### config.mk
export PLATFORM = ihp-sg13g2
export DESIGN_NAME = alu_issue_ctrl
export DESIGN_NICKNAME = d
export VERILOG_FILES = /design/src/rtl/alu_issue_ctrl_pkg.sv /design/src/rtl/alu_issue_ctrl_decode.sv /design/src/rtl/alu_issue_ctrl.sv
export SDC_FILE = /design/constraint.sdc
export NUM_CORES = 1
export LEC_CHECK = 0
export BUFFER_PORTS_ARGS = -buffer_cell sg13g2_buf_2
export CORE_MARGIN = 35
export CORE_UTILIZATION = 50
export DETAILED_ROUTE_END_ITERATION = 16
export GPL_TIMING_DRIVEN = 0
export PLACE_DENSITY = 0.89
export SETUP_SLACK_MARGIN = 0.4
export SYNTH_ARGS = -nofsm -noshare
export SYNTH_HDL_FRONTEND = slang
export SYNTH_HIERARCHICAL = 1
export SYNTH_SLANG_ARGS = --single-unit
### constraint.sdc
create_clock -name clk -period 1.11 [get_ports clk]
set_input_delay 0.1665 -clock clk [delete_from_list [all_inputs] [get_ports clk]]
set_output_delay 0.1665 -clock clk [all_outputs]
set_load 0.02 [all_outputs]
### src/rtl/alu_issue_ctrl_pkg.sv
`default_nettype none
//============================================================================
// Module : alu_issue_ctrl_pkg
// Desc   : Shared ALU constants, instruction class/funct encodings and the
//          stage-1 register layout for the ALU issue front end.
// Rev    : 1.0  initial release
//============================================================================
package alu_issue_ctrl_pkg;

    localparam int REG_SIZE    = 32;
    localparam int OPCODE_SIZE = 4;
    localparam int FUNCT_SIZE  = 4;

    localparam logic [OPCODE_SIZE-1:0] ALU_AND = 4'd0;
    localparam logic [OPCODE_SIZE-1:0] ALU_ORR = 4'd1;
    localparam logic [OPCODE_SIZE-1:0] ALU_ADD = 4'd2;
    localparam logic [OPCODE_SIZE-1:0] ALU_SUB = 4'd3;
    localparam logic [OPCODE_SIZE-1:0] ALU_XOR = 4'd4;
    localparam logic [OPCODE_SIZE-1:0] ALU_NOR = 4'd5;
    localparam logic [OPCODE_SIZE-1:0] ALU_LSL = 4'd6;
    localparam logic [OPCODE_SIZE-1:0] ALU_LSR = 4'd7;

    localparam logic [1:0] CLS_REG = 2'd0;
    localparam logic [1:0] CLS_IMM = 2'd1;
    localparam logic [1:0] CLS_BR  = 2'd2;
    localparam logic [1:0] CLS_NOP = 2'd3;

    localparam logic [FUNCT_SIZE-1:0] FUNCT_AND = 4'd0;
    localparam logic [FUNCT_SIZE-1:0] FUNCT_ORR = 4'd1;
    localparam logic [FUNCT_SIZE-1:0] FUNCT_ADD = 4'd2;
    localparam logic [FUNCT_SIZE-1:0] FUNCT_SUB = 4'd3;
    localparam logic [FUNCT_SIZE-1:0] FUNCT_XOR = 4'd4;
    localparam logic [FUNCT_SIZE-1:0] FUNCT_NOR = 4'd5;
    localparam logic [FUNCT_SIZE-1:0] FUNCT_LSL = 4'd6;
    localparam logic [FUNCT_SIZE-1:0] FUNCT_LSR = 4'd7;
    localparam logic [FUNCT_SIZE-1:0] FUNCT_SLT = 4'd8;

    typedef struct packed {
        logic [REG_SIZE-1:0]    a;
        logic [REG_SIZE-1:0]    b;
        logic [OPCODE_SIZE-1:0] op;
        logic [4:0]             rd;
        logic                   err;
        logic                   slt;
    } s1_t;

    // Signed less-than from a - b without needing the overflow flag.
    function automatic logic slt_bit(input logic a_msb, input logic b_msb,
                                     input logic diff_msb);
        return (a_msb ^ b_msb) ? a_msb : diff_msb;
    endfunction

endpackage
`default_nettype wire

### src/rtl/alu_issue_ctrl_decode.sv
`default_nettype none
//============================================================================
// Module : alu_funct_decode
// Desc   : Combinational class/funct to ALU op map. Macro ALU_ISSUE_SLT_EN
//          enables funct 8 as signed set-less-than.
// Rev    : 1.0  initial release
//============================================================================
module alu_funct_decode
    import alu_issue_ctrl_pkg::*;
(
    input  logic [1:0]             i_cls,
    input  logic [FUNCT_SIZE-1:0]  i_funct,
    output logic [OPCODE_SIZE-1:0] o_op,
    output logic                   o_b_sel,
    output logic                   o_err,
    output logic                   o_slt
);

    always_comb begin
        o_op    = ALU_AND;
        o_b_sel = 1'b0;
        o_err   = 1'b0;
        o_slt   = 1'b0;
        case (i_cls)
            CLS_NOP: o_err = 1'b1;
            CLS_BR:  o_op  = ALU_SUB;
            default: begin
                o_b_sel = (i_cls == CLS_IMM);
                case (i_funct)
                    FUNCT_AND: o_op = ALU_AND;
                    FUNCT_ORR: o_op = ALU_ORR;
                    FUNCT_ADD: o_op = ALU_ADD;
                    FUNCT_SUB: o_op = ALU_SUB;
                    FUNCT_XOR: o_op = ALU_XOR;
                    FUNCT_NOR: o_op = ALU_NOR;
                    FUNCT_LSL: o_op = ALU_LSL;
                    FUNCT_LSR: o_op = ALU_LSR;
`ifdef ALU_ISSUE_SLT_EN
                    FUNCT_SLT: begin
                        o_op  = ALU_SUB;
                        o_slt = 1'b1;
                    end
`endif
                    default:   o_err = 1'b1;
                endcase
            end
        endcase
    end

endmodule
`default_nettype wire

### src/rtl/alu_issue_ctrl.sv
`default_nettype none
//============================================================================
// Module : alu_issue_ctrl
// Desc   : Two-stage elastic issue/capture pipeline around a combinational
//          ALU. SLT support follows macro ALU_ISSUE_SLT_EN in the decoder.
// Rev    : 1.0  initial release
//============================================================================
module alu_issue_ctrl
    import alu_issue_ctrl_pkg::*;
#(
    parameter int CNT_W = 16
) (
    input  logic                   clk,
    input  logic                   rst,
    input  logic                   flush,
    input  logic                   in_valid,
    output logic                   in_ready,
    input  logic [1:0]             in_class,
    input  logic [FUNCT_SIZE-1:0]  in_funct,
    input  logic [REG_SIZE-1:0]    in_rs1,
    input  logic [REG_SIZE-1:0]    in_rs2,
    input  logic [REG_SIZE-1:0]    in_imm,
    input  logic [4:0]             in_rd,
    output logic [REG_SIZE-1:0]    alu_a,
    output logic [REG_SIZE-1:0]    alu_b,
    output logic [OPCODE_SIZE-1:0] alu_op,
    input  logic [REG_SIZE-1:0]    alu_out,
    input  logic                   alu_zero,
    output logic                   out_valid,
    input  logic                   out_ready,
    output logic [REG_SIZE-1:0]    out_result,
    output logic                   out_zero,
    output logic [4:0]             out_rd,
    output logic                   out_err,
    output logic [CNT_W-1:0]       op_count
);

    logic                   r_v1;
    logic                   r_v2;
    s1_t                    r_s1;
    logic [REG_SIZE-1:0]    r_result;
    logic                   r_zero;
    logic [4:0]             r_rd;
    logic                   r_err;
    logic [CNT_W-1:0]       r_count;

    logic [OPCODE_SIZE-1:0] w_dec_op;
    logic                   w_dec_b_sel;
    logic                   w_dec_err;
    logic                   w_dec_slt;
    s1_t                    w_s1_next;
    logic                   w_s2_free;
    logic                   w_in_fire;
    logic                   w_s2_load;
    logic                   w_out_fire;
    logic                   w_lt;
    logic [REG_SIZE-1:0]    w_res;
    logic                   w_zero;

    alu_funct_decode u_decode (
        .i_cls   (in_class),
        .i_funct (in_funct),
        .o_op    (w_dec_op),
        .o_b_sel (w_dec_b_sel),
        .o_err   (w_dec_err),
        .o_slt   (w_dec_slt)
    );

    // Flush gates every transfer so nothing moves in the cycle it is seen.
    assign w_s2_free  = !r_v2 || out_ready;
    assign in_ready   = !flush && (!r_v1 || w_s2_free);
    assign w_in_fire  = in_valid && in_ready;
    assign w_s2_load  = !flush && r_v1 && w_s2_free;
    assign w_out_fire = !flush && r_v2 && out_ready;

    always_comb begin
        w_s1_next.a   = in_rs1;
        w_s1_next.b   = w_dec_b_sel ? in_imm : in_rs2;
        w_s1_next.op  = w_dec_op;
        w_s1_next.rd  = in_rd;
        w_s1_next.err = w_dec_err;
        w_s1_next.slt = w_dec_slt;
    end

    assign w_lt = slt_bit(r_s1.a[REG_SIZE-1], r_s1.b[REG_SIZE-1], alu_out[REG_SIZE-1]);

    always_comb begin
        w_res  = alu_out;
        w_zero = alu_zero;
        if (r_s1.err) begin
            w_res = '0;
        end else if (r_s1.slt) begin
            w_res  = {{(REG_SIZE-1){1'b0}}, w_lt};
            w_zero = !w_lt;
        end
    end

    always_ff @(posedge clk) begin
        if (rst) begin
            r_v1     <= 1'b0;
            r_s1     <= '0;
            r_s1.op  <= ALU_AND;
        end else if (flush) begin
            r_v1     <= 1'b0;
        end else if (w_in_fire) begin
            r_v1     <= 1'b1;
            r_s1     <= w_s1_next;
        end else if (w_s2_load) begin
            r_v1     <= 1'b0;
        end
    end

    always_ff @(posedge clk) begin
        if (rst) begin
            r_v2     <= 1'b0;
            r_result <= '0;
            r_zero   <= 1'b0;
            r_rd     <= '0;
            r_err    <= 1'b0;
        end else if (flush) begin
            r_v2     <= 1'b0;
        end else if (w_s2_load) begin
            r_v2     <= 1'b1;
            r_result <= w_res;
            r_zero   <= w_zero;
            r_rd     <= r_s1.rd;
            r_err    <= r_s1.err;
        end else if (out_ready) begin
            r_v2     <= 1'b0;
        end
    end

    always_ff @(posedge clk) begin
        if (rst) begin
            r_count <= '0;
        end else if (w_out_fire) begin
            r_count <= r_count + CNT_W'(1);
        end
    end

    assign alu_a      = r_s1.a;
    assign alu_b      = r_s1.b;
    assign alu_op     = r_s1.op;
    assign out_valid  = r_v2;
    assign out_result = r_result;
    assign out_zero   = r_zero;
    assign out_rd     = r_rd;
    assign out_err    = r_err;
    assign op_count   = r_count;

endmodule
`default_nettype wire

==> impl_results.md, run 1 <==
* Run Error: [ERROR DPL-0038] Utilization greater than 100%, impossible to legalize
* Post-CTS setup buffer count at 144
* Root Driver: buf_8
* Status: aborted with a tool error
* Yosys top cell by area: dfrbpq_1
* Cell area after synthesis at 12,100 um^2
* Post-Syn Instances at 763
* Distinct cells, synth at 33
* Initial Util at 0.516
* # rows at 40
* Hold buffer count at CTS at 37
* Yosys warnings at 4
* Die X at 226 um
* Mapped Avg Cell Area at 15.9 um^2
* Sequential share of the synthesized area at 0.532
* Most frequent cells after synthesis: 135 x nand2_1, 132 x dfrbpq_1, 99 x buf_1, 78 x nor2_1, 68 x o21ai_1
* CTS Buf Count at 49
* Main synth FF type: dfrbpq_1
* Exit stage: clock tree synthesis
* Top Ports at 270
* Clock buffer depth at 3
* Post-DP HPWL at 30,800 um
* Die Span Y at 226 um
* Port Buffers at 268
* Post-cts repair resize count at 543
* Yosys top cell area share at 0.532
* H-tree depth at 5
* Most common cell in the synthesized netlist: nand2_1
* Pre-CTS setup slack at -0.664 ns
* Gpl congestion at 0.582
* Ranking of synthesized cells by area: dfrbpq_1 53%, nand2_1 8.1%, buf_1 5.9%
* Yosys reg bits at 132
* # clock sinks at 132
==> logic make-up after synthesis <==
family	Yosys count	share of synthesized area
AND/OR/NAND/NOR	324	0.216
flip-flops	132	0.532
buffers and inverters	132	0.0887
AO/OA/AOI/OAI	129	0.0982
multiplexers	37	0.0554
XOR/XNOR	7	0.00837
other	2	0.00120
==> metrics by stage <==
stage	hold slack, ns	cell area, um^2	TNS (ns)	cells
global placement	0.279	16300	-0.0645	1163
detailed placement	0.283	16600	-43.41	1211
floorplan	0.225	13900	0	895
==> run 2: changes to the inputs <==
--- a/config.mk
+++ b/config.mk
@@ -7,11 +7,10 @@
 export LEC_CHECK = 0
 export BUFFER_PORTS_ARGS = -buffer_cell sg13g2_buf_2
 export CORE_MARGIN = 35
-export CORE_UTILIZATION = 50
+export CORE_UTILIZATION = 35
 export DETAILED_ROUTE_END_ITERATION = 16
 export GPL_TIMING_DRIVEN = 0
-export PLACE_DENSITY = 0.89
-export SETUP_SLACK_MARGIN = 0.4
+export PLACE_DENSITY_LB_ADDON = 0.15
 export SYNTH_ARGS = -nofsm -noshare
 export SYNTH_HDL_FRONTEND = slang
 export SYNTH_HIERARCHICAL = 1
==> run 2 against run 1 <==
Compared with the run above: the flow now finishes, with violations (fanout limit, setup timing); area after synthesis did not move; synthesized cell count is the same.
==> impl_results.md, run 2 <==
* Most common cell in the synthesized netlist: nand2_1
* Pre-CTS setup slack at -0.471 ns
* Max-fanout violation count at 1
* Fin crit share at 1.02
* XOR/XNOR Fraction of Synth Area at 0.00837
* Total power at 14,100 uW
* Fill cells at 1,817
* Share of post-route cells with drive strength above 1 at 0.376
* Worst-path clk slew at 0.03 ns
* Setup CP Type: reg -> out
* Ranking of synthesized cells by area: dfrbpq_1 53%, nand2_1 8.1%, buf_1 5.9%
* Final worst slack at -0.0196 ns
* Fin Clk Skew at 0.00577 ns
* Gr usage total at 0.0740
* ANT cells at 0
* Vias in the first global route at 7,018
* Placed insts at 1,211
* Post-Syn Instances at 763
* Layout area overhead at 64.1%
* Count of pins over their slew limit at 0
* CTS Buf Count at 49
* Critical Path Fanout Max at 6
* Fin. Hold Viols at 0
* Non-filler instance count after layout at 1,340
* Slew HR at 0.899
* Cell area after synthesis at 12,100 um^2
* Post-DRT Antenna Nets at 0
* Status: finished, violations left
* Sequential share of the synthesized area at 0.532
* Die X at 256 um
* Clock buffer depth at 3
* Vias per Instance at 4.88
* Simple-gate share of the synthesized area at 0.216
* Yosys top cell area share at 0.532
* WP data required at 0.94 ns
* CP Capture Type: primary output
* Initial antenna violation count at 0
* Max-cap check violation count at 0
* Most frequent cells after synthesis: 135 x nand2_1, 132 x dfrbpq_1, 99 x buf_1, 78 x nor2_1, 68 x o21ai_1
* IR drop worst, VDD at 8.13 mV
* Slew @ Worst Pin at 0.253 ns
* Iteration-0 DRC Markers at 280
* Initial Util at 0.360
* RSZ-0062 raised after global routing: true
* Routed WL at 38,500 um
* WL/cell at 28.7 um
* Failing checks: fanout limit, setup timing
* Die Span Y at 256 um
* TritonRoute pass-1 iters at 4
* Grt ovf at 0
* Top Ports at 270
* Nets at 1,483
* H-tree depth at 5
* Worst path cell trace: nand3b_1 > buf_1 > and2_2 > buf_8
* Yosys reg bits at 132
* Port Buffers at 268
* Clock tree from TritonCTS: done
* Die ar. at 65,700 um^2
* P_leak at 1.03 uW
* Power per Cell Area at 707 nW/um^2
* Yosys top cell by area: dfrbpq_1
* Yosys warnings at 4
* Largest family of logic cells by synthesized area: simple AND/OR/NAND/NOR gates
* Critical Path Max Stage Delay at 0.21 ns
* Commonest non-fill, non-tap cells in the layout: 285 x buf_2, 145 x buf_1, 132 x tiehi
* Max stage delay cell, worst path: dfrbpq_2
* Post-DP HPWL at 30,600 um
* Hold Path Class: in -> reg
* Main synth FF type: dfrbpq_1
* Fin crit period at 1.13 ns
* Clk Latency, worst-skew pair at 0.37 ns
* Gpl congestion at 0.568
* Drt drc at 0
* Mapped Avg Cell Area at 15.9 um^2
* Pin count of the biggest net entering global routing at 17
* Total number of vias at 6,537
* Crit path launch type: register
* # rows at 48
* Root Driver: buf_8
* N_taps at 0
* Core Region at 33,700 um^2
* Area fraction in compound gates after synthesis at 0.0982
* Distinct cells, synth at 33
* Fmax at 885 MHz
* Final Setup Violations at 1
* # clock sinks at 132
* Commonest non-fill, non-tap cell in the layout: buf_2
* First-pass GRT wire length at 53,200 um
* Post-synthesis mux area share at 0.0554
* CP arrival at 0.96 ns
run 2: cell counts after synthesis:
Identical to the previous run, type by type.
run 2: kinds of logic (layout without fill, tap and decap cells):
logic type      after synthesis  after routing
compound gates              129            129
xor+xnor                      7              7
buf+inv                     132            577
flops                       132            132
mux                          37             37
other cells                   2            134
simple gates                324            324
run 2: through the flow:
stage	utilization	hold slack [ns]	instance area [um^2]	TNS [ns]
2_1_floorplan	-	0.225	13100	0
3_3_place_gp	0.461	0.280	15500	-6.95
3_5_place_dp	0.471	0.287	15900	-34.33
4_1_cts	0.549	0.00639	18500	-0.0431
5_1_grt	0.591	0.00921	19900	-2.30
6_report	0.591	0.0376	19900	-0.0196
run 2: cell type report:
class	instances	area, um^2	share of cell area
Buffer	122	1380	0.0690
Clock buffer	49	1500	0.0755
Clock inverter	4	21.8	0.00109
Inverter	6	32.7	0.00164
Multi-Input combinational cell	497	5070	0.254
Sequential cell	132	6480	0.325
Tie cell	134	973	0.0488
Timing Repair Buffer	396	4480	0.225
run 2: path summary, 6_finish.rpt:
path | startpoint | endpoint | slack (ns) | cells past startpoint
worst min-delay path | in_funct[2] | alu_op[2] | 0.04 | 4
worst max register to register | r_v1 | out_result[28] | 0 | 7
worst min register to register | alu_a[15] | alu_a[15] | 0.28 | 2
worst max-delay path | out_valid | in_ready | -0.02 | 4
run 2: per-layer routing:
metal	vias up	wire, um	GRT usage
Metal1	3572	-	-
Metal2	2899	20900	0.180
Metal3	66	16900	0.121
Metal4	0	711	0.000780
Metal5	-	0	0
run 2: critical path, delay by kind of cell, from the launching register on:
kind,cells,cell delay [ns]
flip-flops,1,0.21
AND/OR/NAND/NOR,2,0.21
buffers and inverters,2,0.17
run 2: repair_timing:
item	in CTS	in global routing
gates resized for setup	71	166
hold buffers	40	0
pin swaps	8	80
endpoints found under the setup margin	117	119
setup buffers	12	29
endpoints found under the hold margin	41	0
run 2: report_power, final:
part / internal (uW) / switching (uW)
registers: 6640 / 51.9
logic: 716 / 641
clock network: 4270 / 1770
(Power assumes the default switching activity.)
==> run 3: changes to the inputs <==
==> constraint.sdc (replaced) <==
create_clock -name clk -period 1.2 [get_ports clk]
set_input_delay 0.18 -clock clk [delete_from_list [all_inputs] [get_ports clk]]
set_output_delay 0.18 -clock clk [all_outputs]
set_load 0.02 [all_outputs]
==> run 3 against run 2 <==
Compared with the run above: the flow finishes with violations (fanout limit); critical endpoint unchanged; clock power decreased by 7.6%; count of clock-buffer cells in the layout is the same; final cell count shrank 2.2%.
==> impl_results.md, run 3 (same netlist as run 2, synthesis figures left out) <==
* Kind of cell adding the most delay to the critical path: simple AND/OR/NAND/NOR gates
* Placed insts at 1,211
* Pin count of the biggest net entering global routing at 17
* Power per Cell Area at 690 nW/um^2
* CTS Buf Count at 49
* Max stage delay cell, worst path: dfrbpq_2
* Layout area overhead at 53.7%
* Total number of vias at 6,439
* Gr usage total at 0.0736
* Gpl congestion at 0.568
* Commonest non-fill, non-tap cells in the layout: 283 x buf_2, 132 x nand2_1, 132 x tiehi
* Clock tree from TritonCTS: done
* Drt drc at 0
* Fin Clk Skew at 0.00549 ns
* Final Setup Violations at 0
* Multi-input gate area at 4710 um^2
* Die Span Y at 256 um
* Worst-path clk slew at 0.03 ns
* Final core utilization at 0.554
* CP bufs+invs at 2
* Global route hottest layer: Metal2
* Critical Path Max Stage Delay at 0.21 ns
* Post-DP HPWL at 30,600 um
* WP data required at 1.02 ns
* Routed WL at 37,300 um
* Post-DRT Antenna Nets at 0
* Grt ovf at 0
* Die X at 256 um
* Register Area at 6480 um^2
* Metal4 Use GR at 0.000780
* Vias in the first global route at 6,988
* Fin crit share at 0.967
* Clk Latency, worst-skew pair at 0.37 ns
* Vias per Instance at 4.92
* Metal2 Use GR at 0.179
* RSZ-0062 raised after global routing: true
* Slew HR at 0.857
* Count of pins over their slew limit at 0
* Crit path launch type: register
* Non-filler instance count after layout at 1,310
* First-pass GRT wire length at 52,900 um
* Fmax at 862 MHz
* Final hold slack at 0.0320 ns
* Slew @ Worst Pin at 0.359 ns
* CP Capture Type: primary output
* Core Region at 33,700 um^2
* Setup CP Type: reg -> out
* Worst path cell trace: nand3b_1 > buf_1 > and2_2 > buf_8
* Fin crit period at 1.16 ns
* Setup TNS at 0 ns
* Top Ports at 270
* Max-fanout violation count at 1
* # rows at 48
* Critical Path Fanout Max at 6
* Max-cap check violation count at 0
* Clock buffer depth at 3
* Status: finished, violations left
* Nets at 1,453
* WL/cell at 28.5 um
* Commonest non-fill, non-tap cell in the layout: buf_2
* P_leak at 1.07 uW
* ANT cells at 0
* TritonRoute pass-1 iters at 4
* Fin. Hold Viols at 0
* # clock sinks at 132
* CP arrival at 0.98 ns
* Hold Path Class: in -> reg
* IR drop worst, VDD at 15.4 mV
* Fill cells at 1,940
* Share of post-route cells with drive strength above 1 at 0.313
* H-tree depth at 5
* Initial antenna violation count at 0
* N_taps at 0
* Failing checks: fanout limit
* Root Driver: buf_8
* Initial Util at 0.360
* GR Util Metal3 at 0.121
* Port Buffers at 268
* Die ar. at 65,700 um^2
* Iteration-0 DRC Markers at 263
## run 3: cell types whose count changed in the layout (fill, tap and decap cells not counted), moves of 4 or more
cell     before  now
buf_8        50   54
nand2_1      98  132
a21oi_2      19    1
buf_4         8   12
nor2_1       50   63
nor3_1       23   34
buf_1       145  131
a21oi_1      37   55
buf_16       39   19
nor3_2       16    5
nand2_2      37    3
nor2_2       30   17
## run 3: routing by layer
| layer | wire length [um] | vias to the layer above |
|---|---|---|
| Metal5 | 0 | - |
| Metal4 | 740 | 0 |
| Metal3 | 16700 | 50 |
| Metal2 | 19900 | 2875 |
| Metal1 | - | 3514 |
## run 3: final cells by class
cell class | instances | share of cell area
buffer | 125 | 0.0632
clock buffer | 49 | 0.0806
clock inverter | 4 | 0.00117
inverter | 6 | 0.00175
multi-input combinational | 497 | 0.252
sequential | 132 | 0.347
tie | 134 | 0.0521
timing repair buffer | 363 | 0.202
## run 3: where the power goes
part           internal [uW]  total [uW]  switching (uW)
Sequential              6150        6190            45.5
Clock                   3950        5580            1630
Combinational            560        1110             546
Total                  10700       12900            2220
## run 3: path summary, 6_finish.rpt
path                                  start  depth (start not counted)            to  slack, ns
worst max-delay path              out_valid                          4      in_ready       0.04
worst min-delay path                    rst                          3  op_count[15]       0.03
worst max register to register  op_count[1]                          6  op_count[14]       0.05
worst min register to register      r_s1[4]                          2     out_rd[2]       0.29
## run 3: worst min-delay path: stages
cell,delay [ns]
buf_8,0.05
nor2_1,0.03
mux2_1,0.10
## run 3: through the flow
step	power [uW]	setup slack, ns	cell area, um^2
after global routing	13300	-0.0461	18700
after global placement	7140	-0.0945	15500
after CTS	12900	-0.0224	18200
after detailed placement	7180	-0.390	15900
final	12900	0.0396	18700
after floorplan	6730	0.107	13100
## run 3: repair_timing
action | in CTS | in global routing
pin swaps | 2 | 8
hold buffers | 38 | 0
hold endpoints to repair | 39 | 0
resized for setup | 35 | 69
endpoints found under the setup margin | 110 | 106
setup buffers | 5 | 5
==> run 4: changes to the inputs <==
==> constraint.sdc (replaced) <==
create_clock -name clk -period 1.2 [get_ports clk]
set_input_delay 0.06 -clock clk [delete_from_list [all_inputs] [get_ports clk]]
set_output_delay 0.06 -clock clk [all_outputs]
set_load 0.02 [all_outputs]
==> run 4 against run 3 <==
Compared with the run above: the flow still finishes with violations (fanout limit); critical path type is now reg -> reg; critical path depth increased by 2; global-route usage increased by 0.46 points; utilization increased by 4.7 points; first-iteration DRC count increased by 21%; largest cell class is now buffers; cell area increased by 8.5%.
==> impl_results.md, run 4 (same netlist as run 2, synthesis figures left out) <==
* CTS Buf Count at 49
* Failing checks: fanout limit
* Clock power frac at 0.427
* Worst path cell trace: and4_1 > nand4_1 > buf_4 > buf_8 > nor3_2 > mux2_1
* Fin Clk Skew at 0.00524 ns
* Internal at 10,800 uW
* Final worst slack at 0.0648 ns
* Share of post-route cells with drive strength above 1 at 0.281
* Worst reg2reg path depth at 6
* Post-DP HPWL at 30,600 um
* Commonest non-fill, non-tap cells in the layout: 285 x buf_2, 139 x dlygate4sd3_1, 134 x buf_1, 134 x nand2_1, 132 x tiehi
* Critical Path Max Stage Delay at 0.21 ns
* Fmax at 881 MHz
* WHS Endpoint: alu_b[31]
* ANT cells at 0
* Layout area overhead at 66.7%
* Clock tree from TritonCTS: done
* Max stage delay cell, worst path: dfrbpq_2
* Fin crit period at 1.14 ns
* P_leak at 1.01 uW
* Commonest non-fill, non-tap cell in the layout: buf_2
* Pin count of the biggest net entering global routing at 17
* Status: finished, violations left
* Hold Path Class: in -> reg
* WHS Path Cells at 4
* Grt ovf at 0
* Fill cells at 1,819
* Vias per Instance at 4.93
* Gr usage total at 0.0783
* Port Buffers at 268
* Final Setup Violations at 0
* Post-DRT Antenna Nets at 0
* Routed WL at 39,800 um
* Gate power share at 0.100
* WP data required at 1.45 ns
* Clk Latency, worst-skew pair at 0.37 ns
* First-pass GRT wire length at 56,600 um
* Fin crit share at 0.946
* Metal2 Use GR at 0.195
* Crit path launch: op_count[1]
* CP bufs+invs at 2
* Critical Path Fanout Max at 8
* Initial antenna violation count at 0
* H-tree depth at 5
* Top Ports at 270
* Non-filler instance count after layout at 1,415
* Global route hottest layer: Metal2
* Iteration-0 DRC Markers at 317
* Max-cap check violation count at 0
* Worst R2R End: op_count[14]
* # clock sinks at 132
* IR drop worst, VDD at 11.6 mV
* N_taps at 0
* Die X at 256 um
* CP arrival at 1.38 ns
* R2r setup slk at 0.06 ns
* Slew HR at 0.906
* Gpl congestion at 0.568
* Kind of cell adding the most delay to the critical path: simple AND/OR/NAND/NOR gates
* # rows at 48
* Drt drc at 0
* Switching Power at 2260 uW
* Sw Share at 0.173
* CP Capture Type: register
* Count of pins over their slew limit at 0
* Max-fanout violation count at 1
* Initial Util at 0.360
* Flop pwr share at 0.473
* RSZ-0062 raised after global routing: true
* Crit path launch type: register
* WL/cell at 28.1 um
* Setup CP Type: reg -> reg
* Metal4 Use GR at 0.00130
* Total power at 13,100 uW
* Worst r2r src: op_count[1]
* Clock buffer depth at 3
* Die ar. at 65,700 um^2
* Hold wc startpoint: in_rs2[31]
* Root Driver: buf_8
* TritonRoute pass-1 iters at 4
* Slew @ Worst Pin at 0.235 ns
* Nets at 1,558
* GR Util Metal3 at 0.124
* Vias in the first global route at 7,452
* Pre-CTS setup slack at -0.381 ns
* Die Span Y at 256 um
* Placed insts at 1,211
* Core Region at 33,700 um^2
* Total number of vias at 6,969
* Power per Cell Area at 647 nW/um^2
* Fin. Hold Viols at 0
* Worst-path clk slew at 0.03 ns
run 4: layer usage:
layer,vias up,wire (um)
Metal1,3726,-
Metal2,3144,21800
Metal3,99,17300
Metal4,0,700
Metal5,-,0
run 4: metrics by stage:
stage / hold slack, ns / utilization / area, um^2 / setup TNS (ns)
2_1_floorplan: 0.119 / - / 13100 / 0
3_3_place_gp: 0.229 / 0.461 / 15500 / 0
3_5_place_dp: 0.229 / 0.471 / 15900 / -21.84
4_1_cts: 0.00105 / 0.589 / 19800 / -0.0147
5_1_grt: 0.00497 / 0.601 / 20200 / -0.106
6_report: 0.0211 / 0.601 / 20200 / 0
run 4: power by group through the flow:
stage	logic (uW)	clock network (uW)	registers, uW
6_report	1320	5590	6190
5_1_grt	1430	5900	6200
4_1_cts	1260	5670	6190
3_5_place_dp	943	0	6240
3_3_place_gp	905	0	6230
2_1_floorplan	503	0	6230
run 4: worst max-delay path by stage:
stage                   endpoint  cells past startpoint  slack (ns)
floorplan           op_count[14]                      6        0.11
global placement    op_count[14]                      6        0.01
detailed placement     alu_a[28]                      9       -0.38
CTS                     in_ready                      7       -0.01
global route           alu_b[15]                      8       -0.02
finish              op_count[14]                      6        0.06
run 4: area by class of cell:
type / instances / area [um^2] / area share
Multi-Input combinational cell: 497 / 4650 / 0.230
Clock buffer: 49 / 1500 / 0.0743
Inverter: 6 / 32.7 / 0.00161
Tie cell: 134 / 973 / 0.0480
Sequential cell: 132 / 6480 / 0.320
Timing Repair Buffer: 468 / 5430 / 0.268
Buffer: 125 / 1160 / 0.0572
Clock inverter: 4 / 21.8 / 0.00108
run 4: worst min-delay path, stage by stage:
cell and delay (ns):
buf_2 0.06, mux2_1 0.14, nor2_1 0.07, nor3_1 0.04
run 4: timing repair:
item,in CTS,in global routing
endpoints found under the setup margin,110,106
gates resized for setup,35,55
hold buffers,137,2
setup buffers,7,8
pin swaps,2,6
hold endpoints to repair,106,1
